[src/rtl/commutation_sequencer_pkg.sv]
// Shared types and constants for the six-step commutation sequencer.
package commutation_sequencer_pkg;

    typedef enum logic [1:0] {
        ST_IDLE  = 2'd0,
        ST_DEAD  = 2'd1,
        ST_RUN   = 2'd2,
        ST_BRAKE = 2'd3
    } state_t;

    localparam int STEP_COUNT = 6;

    // Gate byte layout: [7]/[6] A high/low, [5]/[4] B high/low, [3]/[2] C high/low.
    localparam logic [7:0] STEP_PAT_0 = 8'h90;
    localparam logic [7:0] STEP_PAT_1 = 8'h18;
    localparam logic [7:0] STEP_PAT_2 = 8'h48;
    localparam logic [7:0] STEP_PAT_3 = 8'h60;
    localparam logic [7:0] STEP_PAT_4 = 8'h24;
    localparam logic [7:0] STEP_PAT_5 = 8'h84;

    // All three low-side switches on.
    localparam logic [7:0] BRAKE_PATTERN = 8'h54;

    // Next step index, wrapping modulo STEP_COUNT in either direction.
    function automatic logic [2:0] step_next(input logic [2:0] step, input logic rev);
        if (rev) begin
            return (step == 3'd0) ? 3'(STEP_COUNT - 1) : step - 3'd1;
        end
        return (step == 3'(STEP_COUNT - 1)) ? 3'd0 : step + 3'd1;
    endfunction

endpackage

[src/rtl/commutation_sequencer_lut.sv]
// Step index to gate drive pattern; out-of-range indices drive all gates off.
module commutation_pattern_lut
    import commutation_sequencer_pkg::*;
(
    input  logic [2:0] step,
    output logic [7:0] pattern
);

    // Pure table lookup.
    always_comb begin
        pattern = 8'h00;
        case (step)
            3'd0:    pattern = STEP_PAT_0;
            3'd1:    pattern = STEP_PAT_1;
            3'd2:    pattern = STEP_PAT_2;
            3'd3:    pattern = STEP_PAT_3;
            3'd4:    pattern = STEP_PAT_4;
            3'd5:    pattern = STEP_PAT_5;
            default: pattern = 8'h00;
        endcase
    end

endmodule

[src/rtl/commutation_sequencer.sv]
// Six-step BLDC commutation sequencer with dead-time insertion, brake and
// a single-entry period configuration register.
module commutation_sequencer
    import commutation_sequencer_pkg::*;
#(
    parameter int         DEAD_CYCLES  = 2,
    parameter logic [7:0] RESET_PERIOD = 8'd255
) (
    input  logic       clk,
    input  logic       rst_n,
    input  logic       run_i,
    input  logic       dir_i,
    input  logic       brake_i,
    input  logic       cfg_valid_i,
    input  logic [7:0] period_i,
    output logic       cfg_ready_o,
    output logic [7:0] gate_o,
    output logic [2:0] step_o,
    output logic       step_strobe_o,
    output logic [1:0] state_o
);

    // Last value of the dead counter before leaving DEAD (unused when DEAD is skipped).
    localparam logic [3:0] DEAD_LAST = (DEAD_CYCLES == 0) ? 4'd0 : 4'(DEAD_CYCLES - 1);

    state_t     state_q, state_d;
    state_t     dead_tgt_q, dead_tgt_d;
    state_t     live_tgt;
    state_t     go_tgt;
    logic       go_dead;
    logic [3:0] dead_cnt_q, dead_cnt_d;
    logic [7:0] tick_q, tick_d;
    logic [7:0] tick_last;
    logic [2:0] step_q, step_d;
    logic       strobe_q, strobe_d;
    logic [7:0] gate_q, gate_d;
    logic [7:0] lut_pattern;
    logic [7:0] period_q;
    logic [7:0] pend_val_q;
    logic       pend_q;
    logic       advance;
    logic       accept;

    // A period of zero behaves as a one-cycle step.
    assign tick_last = ((period_q == 8'd0) ? 8'd1 : period_q) - 8'd1;

    // Where the inputs currently ask the drive to go; DEAD follows this live.
    assign live_tgt = brake_i ? ST_BRAKE : (run_i ? ST_RUN : ST_IDLE);

    assign cfg_ready_o = ~pend_q;
    assign accept      = cfg_valid_i & ~pend_q;

    commutation_pattern_lut u_lut (
        .step    (step_d),
        .pattern (lut_pattern)
    );

    // Next-state, step and counter logic.
    always_comb begin
        state_d    = state_q;
        dead_tgt_d = dead_tgt_q;
        dead_cnt_d = dead_cnt_q;
        tick_d     = tick_q;
        step_d     = step_q;
        strobe_d   = 1'b0;
        advance    = 1'b0;
        go_dead    = 1'b0;
        go_tgt     = ST_IDLE;

        case (state_q)
            ST_IDLE: begin
                if (brake_i || run_i) begin
                    go_dead = 1'b1;
                    go_tgt  = live_tgt;
                end
            end
            ST_DEAD: begin
                dead_tgt_d = live_tgt;
                if (dead_cnt_q == DEAD_LAST) begin
                    state_d    = live_tgt;
                    dead_cnt_d = 4'd0;
                end else begin
                    dead_cnt_d = dead_cnt_q + 4'd1;
                end
            end
            ST_RUN: begin
                if (brake_i || !run_i) begin
                    go_dead = 1'b1;
                    go_tgt  = live_tgt;
                    tick_d  = 8'd0;
                end else if (tick_q == tick_last) begin
                    advance  = 1'b1;
                    step_d   = step_next(step_q, dir_i);
                    strobe_d = 1'b1;
                    tick_d   = 8'd0;
                    go_dead  = 1'b1;
                    go_tgt   = ST_RUN;
                end else begin
                    tick_d = tick_q + 8'd1;
                end
            end
            ST_BRAKE: begin
                if (!brake_i) begin
                    go_dead = 1'b1;
                    go_tgt  = live_tgt;
                end
            end
            default: state_d = ST_IDLE;
        endcase

        // Every new drive pattern is preceded by the all-off window unless it is zero length.
        if (go_dead) begin
            if (DEAD_CYCLES == 0) begin
                state_d = go_tgt;
            end else begin
                state_d    = ST_DEAD;
                dead_tgt_d = go_tgt;
                dead_cnt_d = 4'd0;
            end
        end
    end

    // Gate drive for the state being entered, so the registered output matches state_o.
    always_comb begin
        gate_d = 8'h00;
        case (state_d)
            ST_RUN:   gate_d = lut_pattern;
            ST_BRAKE: gate_d = BRAKE_PATTERN;
            default:  gate_d = 8'h00;
        endcase
    end

    // State, counters and registered outputs; reset turns all gates off immediately.
    always_ff @(posedge clk or negedge rst_n) begin
        if (!rst_n) begin
            state_q    <= ST_IDLE;
            dead_tgt_q <= ST_IDLE;
            dead_cnt_q <= 4'd0;
            tick_q     <= 8'd0;
            step_q     <= 3'd0;
            strobe_q   <= 1'b0;
            gate_q     <= 8'h00;
        end else begin
            state_q    <= state_d;
            dead_tgt_q <= dead_tgt_d;
            dead_cnt_q <= dead_cnt_d;
            tick_q     <= tick_d;
            step_q     <= step_d;
            strobe_q   <= strobe_d;
            gate_q     <= gate_d;
        end
    end

    // Period config: hold one pending value, apply it at a step boundary or straight away when idle.
    always_ff @(posedge clk or negedge rst_n) begin
        if (!rst_n) begin
            period_q   <= RESET_PERIOD;
            pend_val_q <= 8'd0;
            pend_q     <= 1'b0;
        end else if (pend_q && (advance || state_q == ST_IDLE)) begin
            period_q <= pend_val_q;
            pend_q   <= 1'b0;
        end else if (accept) begin
            pend_val_q <= period_i;
            pend_q     <= 1'b1;
        end
    end

    assign gate_o        = gate_q;
    assign step_o        = step_q;
    assign step_strobe_o = strobe_q;
    assign state_o       = state_q;

endmodule
[config.mk]
export PLATFORM = ihp-sg13g2
export DESIGN_NAME = commutation_sequencer
export DESIGN_NICKNAME = d
export VERILOG_FILES = /design/src/rtl/commutation_sequencer_pkg.sv /design/src/rtl/commutation_sequencer_lut.sv /design/src/rtl/commutation_sequencer.sv
export SDC_FILE = /design/constraint.sdc
export NUM_CORES = 1
export LEC_CHECK = 0
export BUFFER_PORTS_ARGS = -buffer_cell sg13g2_buf_2
export CAP_MARGIN = 10
export CORE_MARGIN = 17
export CORE_UTILIZATION = 62
export DETAILED_ROUTE_END_ITERATION = 16
export PLACE_DENSITY = 0.87
export SYNTH_ARGS = -nofsm -noshare
export SYNTH_HDL_FRONTEND = slang
export SYNTH_SLANG_ARGS = --single-unit
[constraint.sdc]
create_clock -name clk -period 2.72 [get_ports clk]
set_input_delay 0.544 -clock clk [delete_from_list [all_inputs] [get_ports clk]]
set_output_delay 0.544 -clock clk [all_outputs]
set_load 0.01 [all_outputs]
Yosys cells after proc, flatten, opt, wreduce, memory -nomap -nowiden:

Index checks and enable logic that the tools add are counted.

* ROM bits: 0
* logic and storage cells: 75
* output and inout bits: 15
* RAM bits: 0
* bits of input ports: 14
* register bits: 43
* memories kept: 0
* latch bits: 0

* multiplexer cells: 33
* order comparisons: 0
* add/sub/neg operators: 5
* reductions and logical operators: 12
* shifts and indexed selects: 0
* multipliers: 0
* div/mod/pow operators: 0
* bitwise operators: 3
* equal/unequal tests: 13

Operators by type and width (number)
* one-hot mux 8 bit (6 select lines): 1
* 2-to-1 mux 8 bit: 3
* 2-to-1 mux 3 bit: 7
* one-hot mux 8 bit (2 select lines): 1
* 2-to-1 mux 1 bit: 12
* 2-to-1 mux 4 bit: 3
* 2-to-1 mux 2 bit: 5
* equality test 3 bit (second input constant): 3
* adder 8 x 1 -> 8 bit (second input constant): 1
* equality test 2 bit (second input constant): 4
* equality test 8 bit: 1
* logical NOT 8 bit: 1
* subtractor 8 x 1 -> 8 bit (second input constant): 1
* equality test 3 x 2 -> 1 bit (second input constant): 2
* logical NOT 3 bit: 2
* adder 4 x 1 -> 4 bit (second input constant): 1
* equality test 4 x 1 -> 1 bit (second input constant): 1
* nonzero test 2 bit: 2
* adder 3 x 1 -> 3 bit (second input constant): 1
* equality test 3 x 1 -> 1 bit (second input constant): 1
* logical OR 1 bit: 3
* one-hot mux 1 bit (3 select lines): 1
* subtractor 3 x 1 -> 3 bit (second input constant): 1
* equality test 2 x 1 -> 1 bit (second input constant): 1
* other kinds (6): 7

Depth between registers and ports, before layout:

Gate-level depths: netlist of the first run.

* depth after elaboration: 14
* depth in mapped cells: 12
* mapped depth without buffers: 9

Cells and area by module:

From an unflattened synthesis of the first run, not the netlist that was laid out.

* cells, all modules: 247
* area, all modules: 4080.5 µm²

By module, submodules not included
* commutation_sequencer: area each 3964.4 µm², instances 1, cells an instance 236, seq. area each 2106.5 µm²
* commutation_pattern_lut: area each 116.1 µm², instances 1, cells an instance 11, seq. area each 0.0 µm²

Least setup slack after synthesis of the first run:

OpenSTA, ideal clock, no wires.

* path kind: reg-to-reg
* start point: register period_q[6]
* end point: register gate_q[5] (netlist: gate_o[5])
* required time: 2.594 ns
* cell stages (with the launch flop): 11
* setup time: 0.126 ns
* buffers on the path: 2
* path slack: 1.077 ns
* period minus slack after synthesis: 1.643 ns
* arrival: 1.517 ns
* cell sequence: dfrbpq_1 -> buf_4 -> nand3_1 -> o21ai_1 -> mux2_1 -> nor4_2 -> and2_1 -> buf_2 -> mux2_1 -> nand3b_1 -> a21oi_1

* word-level cells in the longest chain between the ends: 10
* elaborated cells between the ends (all ways): 21
* classes of those cells: add/sub: 1; eq/ne: 8; mux: 10; reduce/logical: 2

RTL lines
* from (decl): line commutation_sequencer.sv:38 `logic [7:0] period_q;`
* from (signal assigned): line commutation_sequencer.sv:161 `period_q <= pend_val_q;`
* logical NOT 8 bit: line commutation_sequencer.sv:45 `assign tick_last = ((period_q == 8'd0) ? 8'd1 : period_q) - 8'd1;`
* 2-to-1 mux 8 bit *: line commutation_sequencer.sv:45
* subtractor 8 x 1 -> 8 bit *: line commutation_sequencer.sv:45
* equality test 8 bit *: line commutation_sequencer.sv:91 `end else if (tick_q == tick_last) begin`
* 2-to-1 mux 3 bit or 2-to-1 mux 1 bit (tied branches): line commutation_sequencer.sv:91
* 2-to-1 mux 3 bit or 2-to-1 mux 1 bit (tied branches): line commutation_sequencer.sv:87 `if (brake_i || !run_i) begin`
* 2-to-1 mux 3 bit or one-hot mux 1 bit (3 select lines) (tied branches): line commutation_sequencer.sv:70 `case (state_q)`
* equality test 3 bit (tied with other cells): line commutation_sequencer_lut.sv:12 `case (step)`
* one-hot mux 8 bit (6 select lines) or equality test 2 bit (tied branches): line commutation_sequencer_lut.sv:12, commutation_sequencer.sv:126
* one-hot mux 8 bit (2 select lines) *: line commutation_sequencer.sv:126 `case (state_d)`
* net gate_d[5]: line commutation_sequencer.sv:36 `logic [7:0] gate_q, gate_d;`
* to (signal assigned): line commutation_sequencer.sv:150 `gate_q <= gate_d;`
* to (decl): line commutation_sequencer.sv:36

Mark *: on every way through the listed nets, which the timed path passes. The rest lies on a longest branch.
A chain may end at the register's enable or synchronous reset.

Worst setup path after layout of the first run:

* start point: register period_q[6]
* end point: register gate_q[3] (netlist: gate_o[3])

Same word-level chain as after synthesis.

==> results of run 1 <==
==> state kept, by name, indices dropped and copies added (netlist names) <==
signal / flops
tick_q: 8
period_q: 8
dead_cnt_q: 4
gate_o: 6
state_o: 2
step_o: 3
pend_val_q: 8
step_strobe_o: 1
pend_q: 1
==> cells by family (layout without fill, tap and decap cells) <==
logic type             Yosys count  after routing  synth area share
other                            1              2           0.00185
AND/OR/NAND/NOR                 98             98             0.223
AO/OA/AOI/OAI                   39             39            0.0991
multiplexers                    12             12            0.0556
flip-flops                      41             41             0.513
XOR/XNOR                        18             18            0.0667
buffers and inverters           20             64            0.0408
==> per-stage QoR <==
step	hold slack [ns]	setup WS (ns)	power, W	utilization	area (sq um)
after global placement	0.270	0.862	0.00156	0.692	4140
after CTS	0.277	0.803	0.00184	0.720	4310
after detailed placement	0.274	0.821	0.00158	0.692	4140
final	0.273	0.777	0.00183	0.720	4310
after floorplan	0.257	1.08	0.00147	-	3920
after global routing	0.306	0.550	0.00194	0.720	4310
==> layout make-up <==
type	count	area, sq um
Fill cell	272	1680
Timing Repair Buffer	37	316
Clock inverter	7	38.1
Clock buffer	9	131
Tie cell	2	14.5
Inverter	11	59.9
Sequential cell	41	2010
Multi-Input combinational cell	167	1740
==> cells in the final DEF, fill, tap and decap left out, types with 9 or more instances in the layout <==
cell type,instances
dfrbpq_1,41
buf_1,11
nand2b_1,9
xor2_1,10
mux2_1,12
nor2_1,20
buf_4,9
inv_1,18
o21ai_1,16
nand2_1,25
buf_2,26
a21oi_1,14
==> power breakdown <==
part | switching, W | internal [W]
Clock | 0.000137 | 0.000129
Sequential | 0.0000997 | 0.00106
Combinational | 0.000207 | 0.000195
==> per-layer routing <==
layer   vias up  part of all wire  track usage
Metal5        -                 0            0
Metal4        0             0.022      0.00372
Metal3       27              0.40       0.0980
Metal2      702              0.57        0.183
Metal1      902                 -            -
==> worst paths after layout <==
kind	depth (start not counted)	endpoint	slack, ns	start
setup / recovery	9	gate_o[3]	0.78	period_q[6]
hold / removal	1	period_q[1]	0.27	pend_val_q[1]
setup reg to reg	9	gate_o[3]	0.78	period_q[6]
hold reg to reg	1	period_q[1]	0.27	pend_val_q[1]
max in group asynchronous	4	tick_q[7]	1.53	rst_n
min in group asynchronous	1	dead_cnt_q[3]	0.51	rst_n
==> critical path: stages, from the launching register on <==
cell and delay (ns):
dfrbpq_1 0.20, buf_1 0.14, nand3_1 0.15, o21ai_1 0.16, mux2_1 0.20, a221oi_1 0.28, and2_1 0.22, mux2_1 0.21
xnor2_1 0.11, nor3_1 0.12
==> flow_summary_export.csv, run 1 <==
group,metric,value,unit
yosys,synth_cells,229,
yosys,syn_area_per_cell,17.1,sq um
place,port_buffers,26,
timing,finalCritPeriodShare,0.714,
floorplanning,taps,0,
global_routing,antenna_found_initial,0,
global_routing,grt_use_total,0.0685,
yosys,netlist.area_leader.share,0.513,
final_layout,finalNonFillerCells,274,
clocking,cts_buffer_depth,2,
floorplanning,die_y,113,microns
power,p_per_area,425,nW/um^2
critical_path,cp_max_fo,7,
clocking,clock-root-buffer,"buf_4",
clocking,cts_hold_buf,0,
critical_path,cp.arrival,2.02,ns
yosys,synth.most_common_cell,"dfrbpq_1",
min_path,hp-class,"reg -> reg",
critical_path,critical_path_required,2.80,ns
clocking,ctsResizeCount,0,
timing,drv_fanout,0,
timing,rsz0062_at_grt,"no",
power,p_leak,130,nW
critical_path,crit_path_end_kind,"flip-flop",
outcome,status,"finished clean",
timing,finalSetupTns,0,ns
global_routing,grt_pass1_wl,9650,microns
route,wl_metal3,2340,microns
route,ant_nets,0,
route,drt_iter0_drc,91,
global_routing,grt_max_degree,9,
timing,fmax,515,MHz
yosys,synth.area.top_cells,"dfrbpq_1, mux2_1, nand2_1, nor2_1, o21ai_1",
timing,period_needed,1.94,ns
global_routing,grt_pass1_vias,1613,
timing,setup_viol,0,
yosys,synthTopCellsByCount,"dfrbpq_1, nand2_1, nor2_1",
timing,hold_viol_final,0,
clocking,clock_latency,0.23,ns
route,postRouteWirelength,5780,microns
floorplanning,ios,29,
place,place_hpwl,4500,microns
final_layout,n_antenna_cell,0,
timing,skew,0.00661,ns
route,vias,1631,
clocking,htreeDepth,3,
route,drc,0,
yosys,seq_area_frac_synth,0.513,
yosys,yosys.area.top_type,"dfrbpq_1",
route,wl_metal4,126,microns
route,dr.pass1.iters,4,
route,via_per_inst,5.95,
critical_path,startpoint_type,"flip-flop",
floorplanning,die_w,113,microns
route,wl_per_cell,21.1,microns
power,vdd_drop_max,0.00575,V
timing,relSlewSlack,0.842,
floorplanning,die_area,12900,sq um
final_layout,final_nets,283,
floorplanning,start_util,0.654,
critical_path,path_class,"reg -> reg",
global_routing,grt_overflow,0,
clocking,cts_made_buffers,9,
yosys,synth_cell_types,31,
place,gp_congestion,0.486,
yosys,yosysWarnings,1,
timing,tightest_slew,0.397,ns
floorplanning,core_area,5990,sq um
clocking,cts_tree,"built",
yosys,ys.flop_type,"dfrbpq_1",
clocking,cts_setup_buffers,0,
final_layout,drive_gt1_frac,0.135,
final_layout,area_growth,10.0,%
clocking,clk_pin_slew,0.05,ns
route,wl_metal2,3320,microns
floorplanning,row_count,20,
timing,slew_violations,0,
clocking,clock-sinks,41,
yosys,synth_area,3920,sq um
place,place_inst,258,
flow_run,maxCapViolations,0,
yosys,ys_ff_latch,41,
Note: power is estimated with default switching activity, not from simulation.
==> run 2, diff against run 1 <==
- CORE_UTILIZATION: 62 -> 57
- PLACE_DENSITY: 0.87 -> 0.81
- clock period: 2.72 -> 1.85 ns (I/O delays scaled with it)
==> flow_summary_export.csv, run 2 (synthesized netlist as in run 1, its figures left out) <==
group,metric,value,unit
clocking,clock_latency,0.23,ns
floorplanning,start_util,0.598,
timing,skew,0.00518,ns
place,gp_congestion,0.467,
clocking,cts_made_buffers,9,
place,place_inst,263,
timing,period_needed,1.74,ns
power,vdd_drop_max,0.00798,V
floorplanning,taps,0,
route,via_per_inst,5.80,
final_layout,finalNonFillerCells,289,
power,p_per_area,613,nW/um^2
clocking,clock-root-buffer,"buf_4",
critical_path,critical_path_required,1.97,ns
place,dp_slack,0.0714,ns
global_routing,antenna_found_initial,0,
critical_path,crit_path_end_kind,"flip-flop",
final_layout,final_nets,298,
final_layout,area_growth,14.6,%
place,place_hpwl,4430,microns
min_path,hp-class,"reg -> reg",
critical_path,startpoint_type,"flip-flop",
clocking,cts_buffer_depth,2,
route,wl_per_cell,20.2,microns
critical_path,r2r_end,"gate_o[6]",
critical_path,cp.arrival,1.85,ns
timing,finalCritPeriodShare,0.938,
timing,tightest_slew,0.425,ns
route,drt_iter0_drc,58,
timing,drv_fanout,0,
timing,hold_ws,0.275,ns
flow_run,maxCapViolations,0,
clocking,clk_pin_slew,0.04,ns
timing,setup_viol,0,
final_layout,nFillCells,310,
global_routing,grt_pass1_vias,1663,
route,postRouteWirelength,5850,microns
route,ant_nets,0,
clocking,cts_hold_buf,0,
global_routing,grt_max_degree,9,
floorplanning,die_y,117,microns
critical_path,slowest_delay,0.22,ns
place,port_buffers,26,
global_routing,grt_use_total,0.0623,
timing,hold_viol_final,0,
timing,fmax,576,MHz
critical_path,ff2ff_path_depth,11,
final_layout,layout_commonest_cell,"dfrbpq_1",
critical_path,worstPathCellList,"nand3_1 -> buf_4 -> nor4_1 -> o21ai_1 -> a221oi_1 -> buf_1 -> a21o_1 -> nand4_1 -> buf_4 -> o21ai_1 -> and2_1",
power,p_leak,153,nW
floorplanning,die_w,117,microns
critical_path,critPathSlowestCell,"dfrbpq_1",
critical_path,path_class,"reg -> reg",
critical_path,rr_startpoint,"period_q[2]",
global_routing,grt_overflow,0,
critical_path,cp_max_fo,5,
critical_path,startpoint,"period_q[2]",
timing,relSlewSlack,0.831,
timing,slew_violations,0,
floorplanning,ios,29,
floorplanning,die_area,13700,sq um
floorplanning,core_area,6550,sq um
final_layout,mostFrequentLayoutCells,"dfrbpq_1, buf_2, nand2_1",
global_routing,grt_pass1_wl,9570,microns
route,drc,0,
outcome,status,"finished clean",
clocking,clock-sinks,41,
timing,setup_ws,0.115,ns
route,vias,1676,
floorplanning,row_count,21,
final_layout,n_antenna_cell,0,
route,dr.pass1.iters,4,
final_layout,drive_gt1_frac,0.176,
clocking,htreeDepth,3,
critical_path,cp-endpoint,"gate_o[6]",
critical_path,reg2reg_setup_slack,0.11,ns
clocking,cts_tree,"built",
final_layout,reg_top3,"pend_val_q (8), period_q (8), tick_q (8)",
run 2: where the power goes:
part,switching [W],internal [W]
Sequential,0.000130,0.00157
Combinational,0.000331,0.000330
Clock,0.000200,0.000190
run 2: repair_timing:
action / CTS / global route
setup buffers: 0 / 10
endpoints found under the setup margin: 0 / 20
gates resized for setup: 0 / 8
endpoints found under the hold margin: 0 / 0
run 2: worst min-delay path by stage:
stage,start,endpoint,slack [ns],cells after the start
finish,pend_val_q[3],period_q[3],0.27,1
global route,pend_val_q[0],period_q[0],0.29,1
CTS,pend_val_q[3],period_q[3],0.28,1
detailed placement,pend_val_q[0],period_q[0],0.27,1
global placement,pend_val_q[5],period_q[5],0.27,1
floorplan,pend_val_q[6],period_q[6],0.26,1
run 2: layout make-up:
cell class | instances | area (sq um) | area share
inverter | 11 | 59.9 | 0.0133
multi-input combinational | 167 | 1770 | 0.394
clock inverter | 7 | 38.1 | 0.00849
sequential | 41 | 2010 | 0.448
timing repair buffer | 52 | 466 | 0.104
clock buffer | 9 | 131 | 0.0291
tie | 2 | 14.5 | 0.00323
run 2: worst max-delay path: cells and delay by family (launching register included):
family / cells / cell delay (ns)
simple gates: 4 / 0.49
compound gates: 4 / 0.55
flops: 1 / 0.22
buf+inv: 3 / 0.37
run 2: metal layers:
| layer | up-vias | wire, microns | GRT usage |
|---|---|---|---|
| Metal1 | 934 | - | - |
| Metal2 | 719 | 3390 | 0.168 |
| Metal3 | 23 | 2390 | 0.0909 |
| Metal4 | 0 | 70 | 0 |
| Metal5 | - | 0 | 0 |
run 2: stage by stage:
| stage | total power [W] | setup TNS [ns] | cell area (sq um) | utilization |
|---|---|---|---|---|
| detailed placement | 0.00234 | 0 | 4200 | 0.640 |
| global route | 0.00291 | -0.0656 | 4490 | 0.685 |
| finish | 0.00275 | 0 | 4490 | 0.685 |
| CTS | 0.00273 | 0 | 4370 | 0.666 |
| floorplan | 0.00216 | 0 | 3920 | - |
| global placement | 0.00232 | 0 | 4200 | 0.640 |
==> run 3, diff against run 2 <==
==> constraint.sdc (replaced) <==
create_clock -name clk -period 1.85 [get_ports clk]
set_input_delay 0 -clock clk [delete_from_list [all_inputs] [get_ports clk]]
set_output_delay 0 -clock clk [all_outputs]
set_load 0.01 [all_outputs]
==> flow_summary_export.csv, run 3 (synthesized netlist as in run 1, its figures left out) <==
group,metric,value,unit
min_path,min-delay-start,"run_i",
critical_path,cp.arrival,1.83,ns
floorplanning,die_w,117,microns
global_routing,grt_max_degree,9,
critical_path,startpoint_type,"flip-flop",
clocking,cts_tree,"built",
final_layout,final_nets,306,
route,wl_per_cell,20.8,microns
timing,period_needed,1.72,ns
place,port_buffers,26,
min_path,hold_depth,3,
critical_path,rr_startpoint,"period_q[0]",
route,ant_nets,0,
route,drc,0,
final_layout,area_growth,18.5,%
critical_path,r2r_end,"gate_o[6]",
route,dr.pass1.iters,5,
critical_path,reg2reg_setup_slack,0.13,ns
timing,slew_violations,0,
route,postRouteWirelength,6170,microns
power,vdd_drop_max,0.00622,V
floorplanning,die_y,117,microns
clocking,htreeDepth,3,
timing,hold_ws,0.0363,ns
clocking,clock-sinks,41,
final_layout,layout_commonest_cell,"dfrbpq_1",
clocking,cts_made_buffers,9,
route,drt_iter0_drc,60,
timing,hold_viol_final,0,
route,wl_metal3,2360,microns
min_path,hold_end,"gate_o[2]",
floorplanning,start_util,0.598,
power,p_per_area,597,nW/um^2
flow_run,maxCapViolations,0,
timing,drv_fanout,0,
place,dp_slack,0.0974,ns
floorplanning,taps,0,
critical_path,cp_max_fo,5,
timing,fmax,582,MHz
timing,skew,0.00934,ns
timing,setup_viol,0,
timing,setup_ws,0.131,ns
outcome,status,"finished clean",
min_path,hp-class,"in -> reg",
place,gp_congestion,0.464,
route,wl_metal4,86,microns
final_layout,reg_top3,"pend_val_q (8), period_q (8), tick_q (8)",
floorplanning,ios,29,
timing,finalCritPeriodShare,0.929,
clocking,clock_latency,0.23,ns
clocking,clk_pin_slew,0.04,ns
route,via_per_inst,5.67,
clocking,cts_buffer_depth,2,
critical_path,critical_path_required,1.96,ns
timing,relSlewSlack,0.833,
global_routing,grt_pass1_wl,9910,microns
critical_path,ff2ff_path_depth,11,
final_layout,n_antenna_cell,0,
global_routing,grt_overflow,0,
clocking,clock-root-buffer,"buf_4",
final_layout,drive_gt1_frac,0.165,
timing,tightest_slew,0.418,ns
global_routing,grt_pass1_vias,1734,
final_layout,postLayoutCoreUtil,0.708,
global_routing,grt_use_total,0.0641,
final_layout,mostFrequentLayoutCells,"dfrbpq_1, buf_2, nand2_1",
power,p_leak,148,nW
floorplanning,row_count,21,
place,place_hpwl,4450,microns
floorplanning,die_area,13700,sq um
critical_path,path_class,"reg -> reg",
floorplanning,core_area,6550,sq um
route,vias,1683,
route,wl_metal2,3720,microns
global_routing,antenna_found_initial,0,
critical_path,crit_path_end_kind,"flip-flop",
## run 3: metal layers
metal	part of all wire	up-vias	GRT usage
Metal5	0	-	0
Metal1	-	950	-
Metal2	0.60	719	0.178
Metal3	0.38	14	0.0902
Metal4	0.014	0	0
## run 3: cell type report
cell class | instances | area, sq um
sequential | 41 | 2010
fill | 296 | 1910
multi-input combinational | 167 | 1770
timing repair buffer | 60 | 611
clock buffer | 9 | 131
inverter | 11 | 59.9
clock inverter | 7 | 38.1
tie | 2 | 14.5
## run 3: how the worst max path moves through the flow
| stage | startpoint | end | cells past startpoint | slack [ns] |
|---|---|---|---|---|
| final | period_q[0] | gate_o[6] | 11 | 0.13 |
| after global routing | period_q[0] | gate_o[3] | 10 | -0.02 |
| after CTS | period_q[1] | gate_o[6] | 9 | 0.08 |
| after detailed placement | period_q[1] | gate_o[6] | 9 | 0.1 |
| after global placement | period_q[1] | state_o[0] | 9 | 0.13 |
| after floorplan | period_q[6] | gate_o[5] | 10 | 0.21 |
## run 3: power breakdown
part           switching [W]  internal [W]
combinational       0.000342      0.000338
sequential          0.000131       0.00157
clock               0.000199      0.000190
total               0.000672       0.00210
## run 3: critical path, cell delays in order (launching register included)
cell      delay [ns]
dfrbpq_1        0.22
nand3_1         0.10
buf_4           0.10
nor4_1          0.17
o21ai_1         0.13
a221oi_1        0.20
buf_1           0.15
a21o_1          0.12
nand4_1         0.10
buf_4           0.11
o21ai_1         0.09
and2_1          0.11
## run 3: repair_timing
action	in CTS	in global routing
endpoints found under the setup margin	0	20
endpoints found under the hold margin	10	0
resized for setup	0	7
setup buffers	0	7
hold buffers	10	0
## run 3: through the flow
stage / instance area, sq um / std cells / total power (W) / setup TNS [ns]
detailed placement: 4200 / 264 / 0.00235 / 0
CTS: 4530 / 290 / 0.00275 / 0
global placement: 4200 / 264 / 0.00232 / 0
finish: 4640 / 297 / 0.00277 / 0
global route: 4640 / 297 / 0.00293 / -0.0151
floorplan: 3920 / 230 / 0.00216 / 0
